## config.mk

```make
export PLATFORM = ihp-sg13g2
export DESIGN_NAME = sccb_arbiter
export DESIGN_NICKNAME = d
export VERILOG_FILES = /design/src/rtl/sccb_arbiter.sv
export SDC_FILE = /design/constraint.sdc
export NUM_CORES = 1
export LEC_CHECK = 0
export ABC_AREA = 1
export ABC_CLOCK_PERIOD_IN_PS = 1140
export BUFFER_PORTS_ARGS = -buffer_cell sg13g2_buf_4
export CAP_MARGIN = 20
export CORE_UTILIZATION = 35
export CTS_CLUSTER_SIZE = 5
export DETAILED_ROUTE_END_ITERATION = 8
export PLACE_DENSITY = 0.67
export SYNTH_ARGS = -nofsm -noshare
export SYNTH_HDL_FRONTEND = slang
export SYNTH_SLANG_ARGS = --single-unit
export TNS_END_PERCENT = 1
```

## constraint.sdc

```tcl
create_clock -name i_clk -period 1.14 [get_ports i_clk]
set_input_delay 0.057 -clock i_clk [delete_from_list [all_inputs] [get_ports i_clk]]
set_output_delay 0.057 -clock i_clk [all_outputs]
set_load 0.05 [all_outputs]
```

## src/rtl/sccb_arbiter.sv

```systemverilog
// rtl/sccb_arbiter.sv - two-requester arbiter in front of an SCCB register write engine
//
// Grants one of two register-write requesters to a single SCCB write engine.
// Simultaneous requests are resolved round-robin; the pointer flips to the
// other requester after every completed transaction.
//
// Optional feature: define SCCB_ARB_TIMEOUT_EN to abort a BUSY transaction
// after TIMEOUT_CYCLES cycles without i_wr_done (flagged by o_err).
//
// Ports:
//   i_clk, i_rstn        clock, asynchronous active-low reset
//   i_req0/i_req1        level write requests
//   i_addr_data0/1       {reg_addr[15:8], reg_data[7:0]} per requester
//   o_ack0/o_ack1        one-cycle completion pulse to the owning requester
//   o_wr_en              start/hold level to the write engine
//   o_reg_addr/data      latched register address/data to the engine
//   i_wr_done            one-cycle completion pulse from the engine
//   o_busy               high while not IDLE
//   o_owner              granted requester index, valid while o_busy
//   o_err                pulse alongside o_ackN when the transaction timed out

module sccb_arbiter #(
  parameter logic [19:0] TIMEOUT_CYCLES = 20'd500000
) (
  input  logic        i_clk,
  input  logic        i_rstn,
  input  logic        i_req0,
  input  logic [15:0] i_addr_data0,
  output logic        o_ack0,
  input  logic        i_req1,
  input  logic [15:0] i_addr_data1,
  output logic        o_ack1,
  output logic        o_wr_en,
  output logic [7:0]  o_reg_addr,
  output logic [7:0]  o_reg_data,
  input  logic        i_wr_done,
  output logic        o_busy,
  output logic        o_owner,
  output logic        o_err
);

  typedef enum logic [1:0] {
    IDLE = 2'd0,
    BUSY = 2'd1,
    DONE = 2'd2
  } state_t;

  state_t state, next_state;
  logic   ptr;
  logic   owner;
  logic   grant1;
  logic   timeout_hit;
  logic   err_q;

  // Requester 1 wins when it is the only one asking, or both ask and the
  // round-robin pointer favours it.
  assign grant1 = i_req1 & (~i_req0 | ptr);

`ifdef SCCB_ARB_TIMEOUT_EN
  logic [19:0] cnt;

  // cnt holds the number of BUSY cycles already spent before this one, so the
  // abort decision lands on the (TIMEOUT_CYCLES+1)-th BUSY cycle.
  assign timeout_hit = (state == BUSY) && (cnt == TIMEOUT_CYCLES);

  always_ff @(posedge i_clk or negedge i_rstn) begin
    if (!i_rstn) begin
      cnt   <= 20'd0;
      err_q <= 1'b0;
    end else begin
      if (state == BUSY) begin
        cnt <= cnt + 20'd1;
      end else begin
        cnt <= 20'd0;
      end
      // A real completion in the expiry cycle wins over the timeout.
      if (state == BUSY && next_state == DONE) begin
        err_q <= ~i_wr_done;
      end else if (state == DONE) begin
        err_q <= 1'b0;
      end
    end
  end
`else
  wire unused_timeout = ^TIMEOUT_CYCLES;
  assign timeout_hit = 1'b0;
  assign err_q       = 1'b0;
`endif

  always_ff @(posedge i_clk or negedge i_rstn) begin
    if (!i_rstn) begin
      state      <= IDLE;
      ptr        <= 1'b0;
      owner      <= 1'b0;
      o_reg_addr <= 8'h00;
      o_reg_data <= 8'h00;
    end else begin
      state <= next_state;
      if (state == IDLE && (i_req0 || i_req1)) begin
        owner <= grant1;
        if (grant1) begin
          o_reg_addr <= i_addr_data1[15:8];
          o_reg_data <= i_addr_data1[7:0];
        end else begin
          o_reg_addr <= i_addr_data0[15:8];
          o_reg_data <= i_addr_data0[7:0];
        end
      end
      if (state == DONE) begin
        ptr <= ~owner;
      end
    end
  end

  always_comb begin
    next_state = state;
    case (state)
      IDLE: begin
        if (i_req0 || i_req1) next_state = BUSY;
      end
      BUSY: begin
        if (i_wr_done || timeout_hit) next_state = DONE;
      end
      DONE: begin
        next_state = IDLE;
      end
      default: begin
        next_state = IDLE;
      end
    endcase
  end

  // Outputs decode straight from state so reset removes o_wr_en at once.
  always_comb begin
    o_wr_en = 1'b0;
    o_ack0  = 1'b0;
    o_ack1  = 1'b0;
    o_err   = 1'b0;
    o_busy  = 1'b0;
    o_owner = owner;
    case (state)
      BUSY: begin
        o_wr_en = 1'b1;
        o_busy  = 1'b1;
      end
      DONE: begin
        o_busy = 1'b1;
        o_ack0 = ~owner;
        o_ack1 = owner;
        o_err  = err_q;
      end
      default: begin
        o_wr_en = 1'b0;
      end
    endcase
  end

endmodule

```

[Yosys cells after proc, flatten, opt, wreduce, memory -nomap -nowiden]
Cells that the tools add are included.
Storage, ports and cells
  logic and storage cells: 27
  bits of input ports: 37
  flip-flop bits (word level): 20
  output and inout bits: 22
Operators by class
  muxes and demuxes: 9
  equality and inequality tests: 4
  bitwise operators: 4
  reductions and logical operators: 5
Operator list (count)
  8-bit two-way mux: 2
  1-bit two-way mux: 4
  2-bit two-way mux: 2
  2-bit one-hot mux with 2 select lines: 1
  2-bit by 1-bit == test with 1-bit output, second input constant: 1
  2-bit == test, second input constant: 1
  2-bit logical NOT: 1
  2-bit by 1-bit != test with 1-bit output, second input constant: 1
  2-bit != test, second input constant: 1
  1-bit NOT: 2
  2-bit AND reduction: 1
  2-bit OR reduction: 1
  1-bit AND: 1
  1-bit logical AND: 1
  1-bit logical OR: 1
  1-bit OR: 1

[Depth between registers and ports, before layout]
Gate-level depths: netlist of the first run.
  word-level depth: 4
  depth in mapped cells: 7

[Least setup slack after synthesis of the first run]
No wires, ideal clock.
  path kind: flip-flop to flip-flop
  start point: register owner, in the netlist o_owner
  end point: register ptr
  cell stages (with the launch flop): 3
  arrival: 834 ps
  required time: 996 ps
  path buffers: 0
  path slack: 163 ps
  cells stage by stage: dfrbpq_1 -> nor2b_1 -> a21oi_1
On the way
  longest elaborated chain between the ends: 1
Ends and longest elaborated chain
  start, declared: RTL line 50  | logic owner;
  start signal, assigned: RTL line 100  | owner <= grant1;
  1-bit NOT: RTL line 110  | ptr <= ~owner;
  end signal, assigned: RTL line 110
  end, declared: RTL line 49  | logic ptr;
No other way between the ends.
A chain may end at the register's enable or synchronous reset.

[Worst setup path in the final report of the first run]
  start point: register state[1]
  end point: register o_reg_data[4]
On the way
  longest elaborated chain between the ends: 2
Ends and longest elaborated chain
  start, declared: RTL line 48  | state_t state, next_state;
  start signal, assigned: RTL line 98  | state <= next_state;
  2-bit logical NOT: RTL line 99  | if (state == IDLE && (i_req0 || i_req1)) begin
  1-bit logical AND: RTL line 99
  end signal, assigned: RTL line 103  | o_reg_data <= i_addr_data1[7:0];
  end signal, assigned: RTL line 106  | o_reg_data <= i_addr_data0[7:0];
  end, declared: RTL line 35  | output logic [7:0] o_reg_data,
No other way between the ends.

==> results of run 1 <==
[flip-flops by register name, indices dropped and copies added (netlist names)]
signal	flops
o_reg_addr	8
o_reg_data	8
state	2
ptr	1
o_owner	1
[cell usage after synthesis, drive strengths merged]
| master | n | area (um^2) |
|---|---|---|
| o21ai | 1 | 9.07 |
| nor2 | 5 | 43.5 |
| nand3 | 32 | 290 |
| tielo | 1 | 7.26 |
| dfrbpq | 20 | 980 |
| buf | 7 | 123 |
| nor2b | 2 | 18.1 |
| a21oi | 2 | 18.1 |
| nand2b | 1 | 9.07 |
| inv | 36 | 203 |
| nand2 | 52 | 417 |
[per-stage QoR]
step	instance area [um^2]	util, %	power (mW)	hold slack, ns
detailed placement	2920	50.0	3.25	0.219
floorplan	2120	-	2.64	0.139
global route	2990	51.2	3.72	0.0136
finish	2990	51.2	3.52	0.0265
CTS	2990	51.2	3.56	0.0206
global placement	2920	50.0	3.23	0.218
[cells by family (layout without fill, tap and decap cells)]
logic type      count (synthesis)  in the layout  synth area share [%]
simple gates                   92             92                  36.7
compound gates                  3              3                  1.28
flops                          20             20                  46.2
other cells                     1              1                 0.342
buf+inv                        43            111                  15.4
[final cells by class]
cell class | instances | area (um^2) | share of cell area, %
clock buffer | 5 | 72.6 | 2.43
inverter | 36 | 203 | 6.79
multi-input combinational | 95 | 806 | 26.9
sequential | 20 | 980 | 32.7
tie | 1 | 7.26 | 0.243
timing repair buffer | 70 | 924 | 30.9
[worst reg2reg max path, stage delays in order, from the launching register on]
cell and delay, ns:
dfrbpq_1 0.18, nand2b_1 0.10, nor2_2 0.16, buf_1 0.19, nand3_1 0.12, nand2_1 0.04
[placed cells by master (no fill, tap or decap)]
master / netlist / final
nand2_1: 41 / 41
nand2_2: 11 / 11
a21oi_1: 2 / 2
inv_2: 1 / 1
nor2_1: 3 / 3
buf_4: 0 / 62
nand2b_1: 1 / 1
buf_2: 1 / 1
inv_1: 34 / 34
buf_1: 3 / 12
nor2_2: 2 / 2
inv_4: 1 / 1
nor2b_1: 2 / 2
nand3_1: 32 / 32
o21ai_1: 1 / 1
tielo: 1 / 1
dfrbpq_1: 20 / 20
[power breakdown]
part           switching [mW]  internal, mW  total (mW)
clock                   0.146         0.161       0.307
combinational            1.04         0.622        1.66
sequential              0.130          1.42        1.55
total                    1.32          2.21        3.52
[how the worst max path moves through the flow]
stage                              start                        end  slack, ns
floorplan            o_owner$_DFFE_PN0P_            ptr$_DFFE_PN0P_       0.16
global placement    state[1]$_DFFE_PN0P_  o_reg_data[5]$_DFFE_PN0P_       0.25
detailed placement  state[0]$_DFFE_PN0P_  o_reg_data[1]$_DFFE_PN0P_       0.24
CTS                 state[0]$_DFFE_PN0P_  o_reg_addr[6]$_DFFE_PN0P_       0.23
global route        state[0]$_DFFE_PN0P_  o_reg_addr[0]$_DFFE_PN0P_       0.15
finish              state[1]$_DFFE_PN0P_  o_reg_data[4]$_DFFE_PN0P_       0.24
[routing by layer]
layer | vias up | global-route usage [%] | routed length, um
Metal1 | 625 | - | -
Metal2 | 451 | 13.4 | 2500
Metal3 | 18 | 8.95 | 2070
Metal4 | 0 | 0 | 83
Metal5 | - | 0 | 0
==> flow_summary_export.csv, run 1 <==
group,metric,value,unit
setup_path,max_stage_delay,0.19,ns
placement,io_buffers,57,
logic_synthesis,synth_nets,196,
pwr,ir_worst_vdd,11400,uV
logic_synthesis,synth_cell_types,18,
clock_tree,cts_buffers,5,
die,nWellTaps,0,
placement,hpwl,3970,um
logic_synthesis,ys.warnings.count,1,
hold_path,min-delay-start,"i_wr_done",
clock_tree,cts_resized,0,
grt,grt_max_degree,9,
hold_path,holdPathEnd,"state[1]$_DFFE_PN0P_",
pwr,power.density,1180,mW/mm^2
sta,rsz0062_at_grt,"false",
setup_path,r2r-start,"state[1]$_DFFE_PN0P_",
sta,max_freq,1110,MHz
setup_path,startpoint_type,"register",
setup_path,required,1.21,ns
hold_path,min_path_type,"in2reg",
die,die_x,113,um
pwr,leakagePower,197,nW
logic_synthesis,syn_area,0.00212,mm^2
drt,vias_per_cell,4.82,
placement,pre_cts_slack,0.238,ns
clock_tree,clock_latency,0.19,ns
drt,num_vias,1094,
setup_path,crit_fanout,7,
placement,dp.cells,222,
setup_path,path_buf_inv,1,
drt,wire_per_inst,20.5,um
sta,relSlewSlack,91.7,%
grt,grt_pass1_wl,7490,um
grt,grt_pass1_vias,1231,
setup_path,cpLargestDelayFamily,"simple AND/OR/NAND/NOR gates",
grt,grt-ovfl-total,0,
sta,fin_tns_setup,0,ns
setup_path,cp.depth,5,
drt,drtIter0Drc,41,
logic_synthesis,syn_area_per_cell,13.3,um^2
setup_path,crit_slowest_cell,"buf_1",
placement,gp_congestion,0.523,
drt,postRouteAntennaNets,0,
clock_tree,holdBufCountCts,0,
grt,antenna_found_initial,0,
setup_path,crit_path_end_kind,"register",
sta,drv_slew,0,
clock_tree,tritoncts,"built",
cells_and_area,fill_cells,358,
logic_synthesis,synth-seq-area-share,46.2,%
logic_synthesis,synth-seq-cells,20,
drt,wirelength,4660,um
run_status,status,"completed",
clock_tree,cts.sinks,20,
setup_path,cp_cell_sequence,"nand2b_1 > nor2_2 > buf_1 > nand3_1 > nand2_1",
sta,tightest_slew,0.208,ns
setup_path,reg2reg_setup_slack,0.24,ns
cells_and_area,area_growth,41.2,%
die,dieArea,0.0127,mm^2
sta,min_period,0.901,ns
die,fp.dieH,113,um
sta,fin_ws,0.239,ns
setup_path,r2r_cells,5,
cells_and_area,stdcell_count,227,
die,pin_count,59,
hold_path,hold_depth,2,
flow_run,cap_violations,0,
die,rows,20,
logic_synthesis,synth_cells,159,
clock_tree,root_buffer,"buf_4",
drt,drc,0,
grt,grt_use_total,5.45,%
clock_tree,path_clk_slew,0.04,ns
clock_tree,cts_max_level,2,
sta,period_share,79.1,%
sta,finalHoldViolations,0,
cells_and_area,antennaDiodeCount,0,
die,core_area,0.00584,mm^2
cells_and_area,layout-drive-gt1-share,34.4,%
sta,fanout_violations,0,
cells_and_area,nets,266,
sta,timing.final.setup_violations,0,
clock_tree,clock_path_buffers,2,
sta,fin_worst_skew,0.00528,ns
die,initial_core_util,36.3,%
setup_path,rr_endpoint,"o_reg_data[4]$_DFFE_PN0P_",
drt,drtPass1Iterations,4,
clock_tree,post-cts-setup-buffers,0,
setup_path,arrival,0.98,ns
setup_path,worstSetupPathType,"reg2reg",
(Power assumes the default switching activity.)
==> inputs of run 2 (changes only) <==
--- a/config.mk
+++ b/config.mk
@@ -6,13 +6,13 @@
 export NUM_CORES = 1
 export LEC_CHECK = 0
 export ABC_AREA = 1
-export ABC_CLOCK_PERIOD_IN_PS = 1140
+export ABC_CLOCK_PERIOD_IN_PS = 800
 export BUFFER_PORTS_ARGS = -buffer_cell sg13g2_buf_4
 export CAP_MARGIN = 20
 export CORE_UTILIZATION = 35
 export CTS_CLUSTER_SIZE = 5
 export DETAILED_ROUTE_END_ITERATION = 8
-export PLACE_DENSITY = 0.67
+export PLACE_DENSITY = 0.7
 export SYNTH_ARGS = -nofsm -noshare
 export SYNTH_HDL_FRONTEND = slang
 export SYNTH_SLANG_ARGS = --single-unit
==> constraint.sdc (replaced) <==
create_clock -name i_clk -period 0.8 [get_ports i_clk]
set_input_delay 0.04 -clock i_clk [delete_from_list [all_inputs] [get_ports i_clk]]
set_output_delay 0.04 -clock i_clk [all_outputs]
set_load 0.05 [all_outputs]
==> flow_summary_export.csv, run 2 (synthesis results as in run 1) <==
group,metric,value,unit
run_status,status,"finished with violations",
run_status,violations,"negative setup slack",
placement,hpwl,4020,um
die,die_x,113,um
drt,vias_per_cell,4.79,
grt,grt-ovfl-total,0,
clock_tree,cts.sinks,20,
die,pin_count,59,
clock_tree,tritoncts,"built",
setup_path,cp_cell_sequence,"nand2b_1 > nor2_2 > buf_2 > nand3_1 > nand2_1",
grt,grt_use_total,5.44,%
cells_and_area,largestRegisters,"o_reg_addr x8, o_reg_data x8, state x2",
flow_run,cap_violations,0,
setup_path,crit_slowest_cell,"dfrbpq_1",
setup_path,crit_fanout,5,
placement,io_buffers,57,
sta,timing.final.setup_violations,11,
die,dieArea,0.0127,mm^2
cells_and_area,layout_common_cells,"buf_4 (61), nand2_1 (40), inv_1 (34)",
drt,drtPass1Iterations,4,
setup_path,cp.depth,5,
drt,drc,0,
pwr,ir_worst_vdd,10500,uV
pwr,sw_frac_of_total,36.5,%
cells_and_area,nets,273,
pwr,p_comb_share,49.5,%
cells_and_area,layout-drive-gt1-share,38.0,%
drt,drtIter0Drc,57,
die,nWellTaps,0,
grt,grt_pass1_vias,1165,
sta,relSlewSlack,93.1,%
setup_path,r2r_cells,5,
hold_path,min_path_type,"in2async",
pwr,internal_power,3.34,mW
placement,dpl_cell_area,0.00299,mm^2
setup_path,path_buf_inv,1,
drt,num_vias,1122,
setup_path,cpLargestDelayFamily,"simple AND/OR/NAND/NOR gates",
grt,grt_pass1_wl,7340,um
clock_tree,cts_max_level,2,
clock_tree,root_buffer,"buf_4",
sta,min_period,0.829,ns
die,fp.dieH,113,um
clock_tree,path_clk_slew,0.04,ns
cells_and_area,antennaDiodeCount,0,
cells_and_area,regArea,980,um^2
sta,rsz0062_at_grt,"true",
clock_tree,cts_buffers,5,
cells_and_area,post-route-util,53.8,%
die,core_area,0.00584,mm^2
setup_path,required,0.87,ns
pwr,share_seq_of_total_power,42.2,%
sta,worst_hold_slack,0.0482,ns
cells_and_area,fill_cells,348,
cells_and_area,area_growth,48.4,%
placement,gp_congestion,0.521,
clock_tree,clock_path_buffers,2,
sta,fin_ws,-0.0293,ns
grt,grt_max_degree,9,
pwr,switchingPower,1.92,mW
pwr,power.density,1670,mW/mm^2
sta,period_share,104,%
setup_path,worstSetupPathType,"reg2reg",
sta,fanout_violations,0,
cells_and_area,postLayoutCellArea,0.00314,mm^2
pwr,leakagePower,190,nW
grt,antenna_found_initial,0,
sta,fin_worst_skew,0.00193,ns
drt,postRouteAntennaNets,0,
clock_tree,clock_latency,0.19,ns
setup_path,arrival,0.90,ns
drt,wire_per_inst,20.7,um
setup_path,startpoint_type,"register",
sta,drv_slew,0,
sta,finalHoldViolations,0,
sta,tightest_slew,0.173,ns
drt,wirelength,4840,um
die,initial_core_util,36.3,%
die,rows,20,
cells_and_area,multiInputGateArea,816,um^2
sta,max_freq,1210,MHz
cells_and_area,final_common_cell,"buf_4",
setup_path,crit_path_end_kind,"register",
setup_path,max_stage_delay,0.18,ns
pwr,p_clk_share,8.3,%
## run 2: cell types whose count changed in the layout (fill, tap and decap cells not counted)
cell / change
nor2_2: +1
buf_8: +5
nor2_1: -1
buf_1: -2
nor2b_2: +1
dlygate4sd3_1: +1
nand2_2: +1
buf_4: -1
buf_2: +4
nand2_1: -1
nor2b_1: -1
## run 2: area by class of cell
type / instances / share of cell area [%]
clock buffers: 5 / 2.31
inverters: 36 / 6.46
multi-input cells: 95 / 26.0
flip-flops and latches: 20 / 31.2
tie cells: 1 / 0.231
repair buffers: 77 / 33.9
## run 2: power by group through the flow
stage	registers (mW)	clock network (mW)	logic (mW)
detailed placement	2.24	0	2.51
floorplan	2.88	0	0.897
finish	2.22	0.435	2.60
global route	2.26	0.489	2.78
global placement	2.24	0	2.48
CTS	2.23	0.447	2.54
## run 2: path summary, 6_finish.rpt
path / from / to / slack (ns)
worst min-delay path: i_rstn / o_reg_data[5]$_DFFE_PN0P_ / 0.05
worst max-delay path: state[1]$_DFFE_PN0P_ / o_reg_data[1]$_DFFE_PN0P_ / -0.03
worst max register to register: state[1]$_DFFE_PN0P_ / o_reg_data[1]$_DFFE_PN0P_ / -0.03
max in group asynchronous: i_rstn / o_reg_data[7]$_DFFE_PN0P_ / 0.56
min in group i_clk: i_addr_data0[9] / o_reg_addr[1]$_DFFE_PN0P_ / 0.09
worst min register to register: o_reg_addr[5]$_DFFE_PN0P_ / o_reg_addr[5]$_DFFE_PN0P_ / 0.29
## run 2: per-stage QoR
| stage | setup WS, ns | power [mW] | setup TNS (ns) | std cells |
|---|---|---|---|---|
| finish | -0.0293 | 5.26 | -0.104 | 234 |
| global route | -0.115 | 5.53 | -1.56 | 234 |
| CTS | -0.0260 | 5.22 | -0.202 | 231 |
| detailed placement | -0.0168 | 4.74 | -0.0855 | 226 |
| global placement | 0.0156 | 4.72 | 0 | 226 |
| floorplan | -0.0207 | 3.77 | -0.0768 | 159 |
## run 2: timing repair
| item | 4_1_cts | 5_1_grt |
|---|---|---|
| hold buffers | 0 | 1 |
| endpoints found under the hold margin | 0 | 1 |
| pin swaps | 0 | 13 |
| endpoints found under the setup margin | 13 | 20 |
| setup buffers | 0 | 2 |
| gates resized for setup | 3 | 4 |
## run 2: worst reg2reg max path, delay by kind of cell (launching register included)
kind                   cells  stage delay (ns)
flip-flops                 1             0.18
AND/OR/NAND/NOR            4             0.40
buffers and inverters      1             0.14
## run 2: metal layers
metal   up-vias  GRT usage [%]  wire length, um
Metal5        -              0                0
Metal4        0          0.191               51
Metal3        8           8.03             2040
Metal2      476           14.4             2750
Metal1      638              -                -
==> inputs of run 3 (changes only) <==
--- a/config.mk
+++ b/config.mk
@@ -7,12 +7,12 @@
 export LEC_CHECK = 0
 export ABC_AREA = 1
 export ABC_CLOCK_PERIOD_IN_PS = 800
-export BUFFER_PORTS_ARGS = -buffer_cell sg13g2_buf_4
 export CAP_MARGIN = 20
 export CORE_UTILIZATION = 35
 export CTS_CLUSTER_SIZE = 5
 export DETAILED_ROUTE_END_ITERATION = 8
-export PLACE_DENSITY = 0.7
+export DONT_BUFFER_PORTS = 1
+export PLACE_DENSITY = 0.48
 export SYNTH_ARGS = -nofsm -noshare
 export SYNTH_HDL_FRONTEND = slang
 export SYNTH_SLANG_ARGS = --single-unit
==> flow_summary_export.csv, run 3 (synthesis results as in run 1) <==
group,metric,value,unit
sta,relSlewSlack,91.0,%
pwr,p_clk_share,8.9,%
sta,fin_ws,0.0134,ns
drt,postRouteAntennaNets,0,
sta,worst_hold_slack,-0.0539,ns
pwr,ir_worst_vdd,10800,uV
die,rows,20,
clock_tree,cts_buffers,5,
pwr,sw_frac_of_total,38.0,%
clock_tree,root_buffer,"buf_4",
clock_tree,clock_path_buffers,2,
cells_and_area,post-route-util,43.3,%
pwr,share_seq_of_total_power,44.5,%
grt,grt_max_degree,21,
sta,timing.final.setup_violations,0,
cells_and_area,multiInputGateArea,827,um^2
placement,gp_congestion,0.503,
sta,finalHoldViolations,20,
die,dieArea,0.0127,mm^2
pwr,p_total,4.95,mW
flow_run,cap_violations,0,
setup_path,reg2reg_setup_slack,0.01,ns
pwr,switchingPower,1.88,mW
drt,vias_per_cell,5.16,
sta,max_freq,1270,MHz
pwr,p_comb_share,46.6,%
sta,tightest_slew,0.225,ns
sta,min_period,0.787,ns
grt,grt_pass1_wl,7030,um
grt,grt-ovfl-total,0,
sta,period_share,98.3,%
drt,wirelength,4500,um
setup_path,required,0.88,ns
setup_path,arrival,0.86,ns
run_status,status,"finished with violations",
drt,wire_per_inst,23.0,um
setup_path,startpoint_type,"register",
die,fp.dieH,113,um
die,die_x,113,um
pwr,internal_power,3.07,mW
die,pin_count,59,
cells_and_area,fill_cells,403,
grt,antenna_found_initial,0,
cells_and_area,final_common_cell,"nand2_1",
die,core_area,0.00584,mm^2
cells_and_area,layout-drive-gt1-share,21.4,%
drt,num_vias,1012,
clock_tree,tritoncts,"built",
pwr,leakagePower,213,nW
clock_tree,cts_max_level,2,
clock_tree,path_clk_slew,0.04,ns
pwr,power.density,1960,mW/mm^2
cells_and_area,antennaDiodeCount,0,
placement,hpwl,3670,um
hold_path,min_path_type,"in2async",
sta,drv_slew,0,
setup_path,crit_path_end_kind,"register",
clock_tree,holdBufCountCts,1,
cells_and_area,regArea,980,um^2
setup_path,r2r_cells,8,
drt,drtIter0Drc,39,
cells_and_area,layout_common_cells,"nand2_1 (38), inv_1 (33), nand3_1 (32)",
placement,pre_cts_slack,-0.0291,ns
setup_path,r2r-start,"state[0]$_DFFE_PN0P_",
sta,rsz0062_at_grt,"true",
clock_tree,cts.sinks,20,
setup_path,rr_endpoint,"o_reg_addr[0]$_DFFE_PN0P_",
drt,drc,0,
run_status,violations,"negative hold slack",
sta,fin_tns_setup,0,ns
placement,io_buffers,0,
grt,grt_use_total,5.22,%
grt,grt_pass1_vias,1102,
setup_path,crit_fanout,4,
setup_path,worstSetupPathType,"reg2reg",
cells_and_area,nets,235,
drt,drtPass1Iterations,4,
cells_and_area,area_growth,19.3,%
die,nWellTaps,0,
cells_and_area,largestRegisters,"o_reg_addr x8, o_reg_data x8, state x2",
sta,fanout_violations,0,
sta,fin_worst_skew,0.00195,ns
clock_tree,clock_latency,0.19,ns
die,initial_core_util,36.3,%
run 3: cell count changes in the layout (fill, tap and decap cells not counted), moves of 2 or more:
| cell | before | now |
|---|---|---|
| buf_2 | 5 | 7 |
| buf_1 | 10 | 23 |
| buf_4 | 61 | 5 |
| nand2_2 | 12 | 14 |
| nand2_1 | 40 | 38 |
| buf_8 | 5 | 8 |
run 3: worst max-delay path by stage:
stage / start / to / slack (ns) / depth (start not counted)
floorplan: o_owner$_DFFE_PN0P_ / ptr$_DFFE_PN0P_ / -0.02 / 2
global placement: state[0]$_DFFE_PN0P_ / o_reg_data[3]$_DFFE_PN0P_ / 0.006 / 6
detailed placement: state[0]$_DFFE_PN0P_ / o_reg_addr[0]$_DFFE_PN0P_ / -0.03 / 6
CTS: state[0]$_DFFE_PN0P_ / o_reg_addr[3]$_DFFE_PN0P_ / -0.04 / 6
global route: state[0]$_DFFE_PN0P_ / o_reg_data[4]$_DFFE_PN0P_ / -0.05 / 8
finish: state[0]$_DFFE_PN0P_ / o_reg_addr[0]$_DFFE_PN0P_ / 0.01 / 8
run 3: layout make-up:
type	count	share of cell area, %
Timing Repair Buffer	39	17.2
Sequential cell	20	38.8
Multi-Input combinational cell	95	32.7
Clock buffer	5	2.87
Tie cell	1	0.287
Inverter	36	8.11
run 3: critical path: stages (launching register included):
cell,delay (ns)
dfrbpq_1,0.18
inv_2,0.05
nand2b_1,0.07
nor2_2,0.09
buf_8,0.09
inv_4,0.04
buf_2,0.09
nand2_2,0.03
nand2_1,0.05
run 3: power by group through the flow:
stage	Sequential (mW)	Combinational, mW	Clock, mW
floorplan	2.88	0.897	0
global placement	2.20	2.11	0
detailed placement	2.22	2.12	0
CTS	2.21	2.15	0.451
global route	2.25	2.50	0.496
finish	2.20	2.30	0.442
run 3: stage by stage:
step,cells,area (um^2)
after global placement,185,2300
after CTS,191,2410
after floorplan,159,2130
after detailed placement,185,2300
final,196,2530
after global routing,196,2530
run 3: timing repair:
| item | 4_1_cts | 5_1_grt |
|---|---|---|
| setup buffers | 0 | 5 |
| gates resized for setup | 4 | 15 |
| cloned | 0 | 0 |
| hold endpoints to repair | 22 | 20 |
| setup endpoints to repair | 15 | 21 |
| pin swaps | 0 | 12 |
run 3: per-layer routing:
metal	vias to the layer above	track usage, %	share of wire (%)	wire [um]
Metal1	565	-	-	-
Metal2	441	12.8	52	2350
Metal3	6	8.60	46	2090
Metal4	0	0	1.4	65
Metal5	-	0	0	0
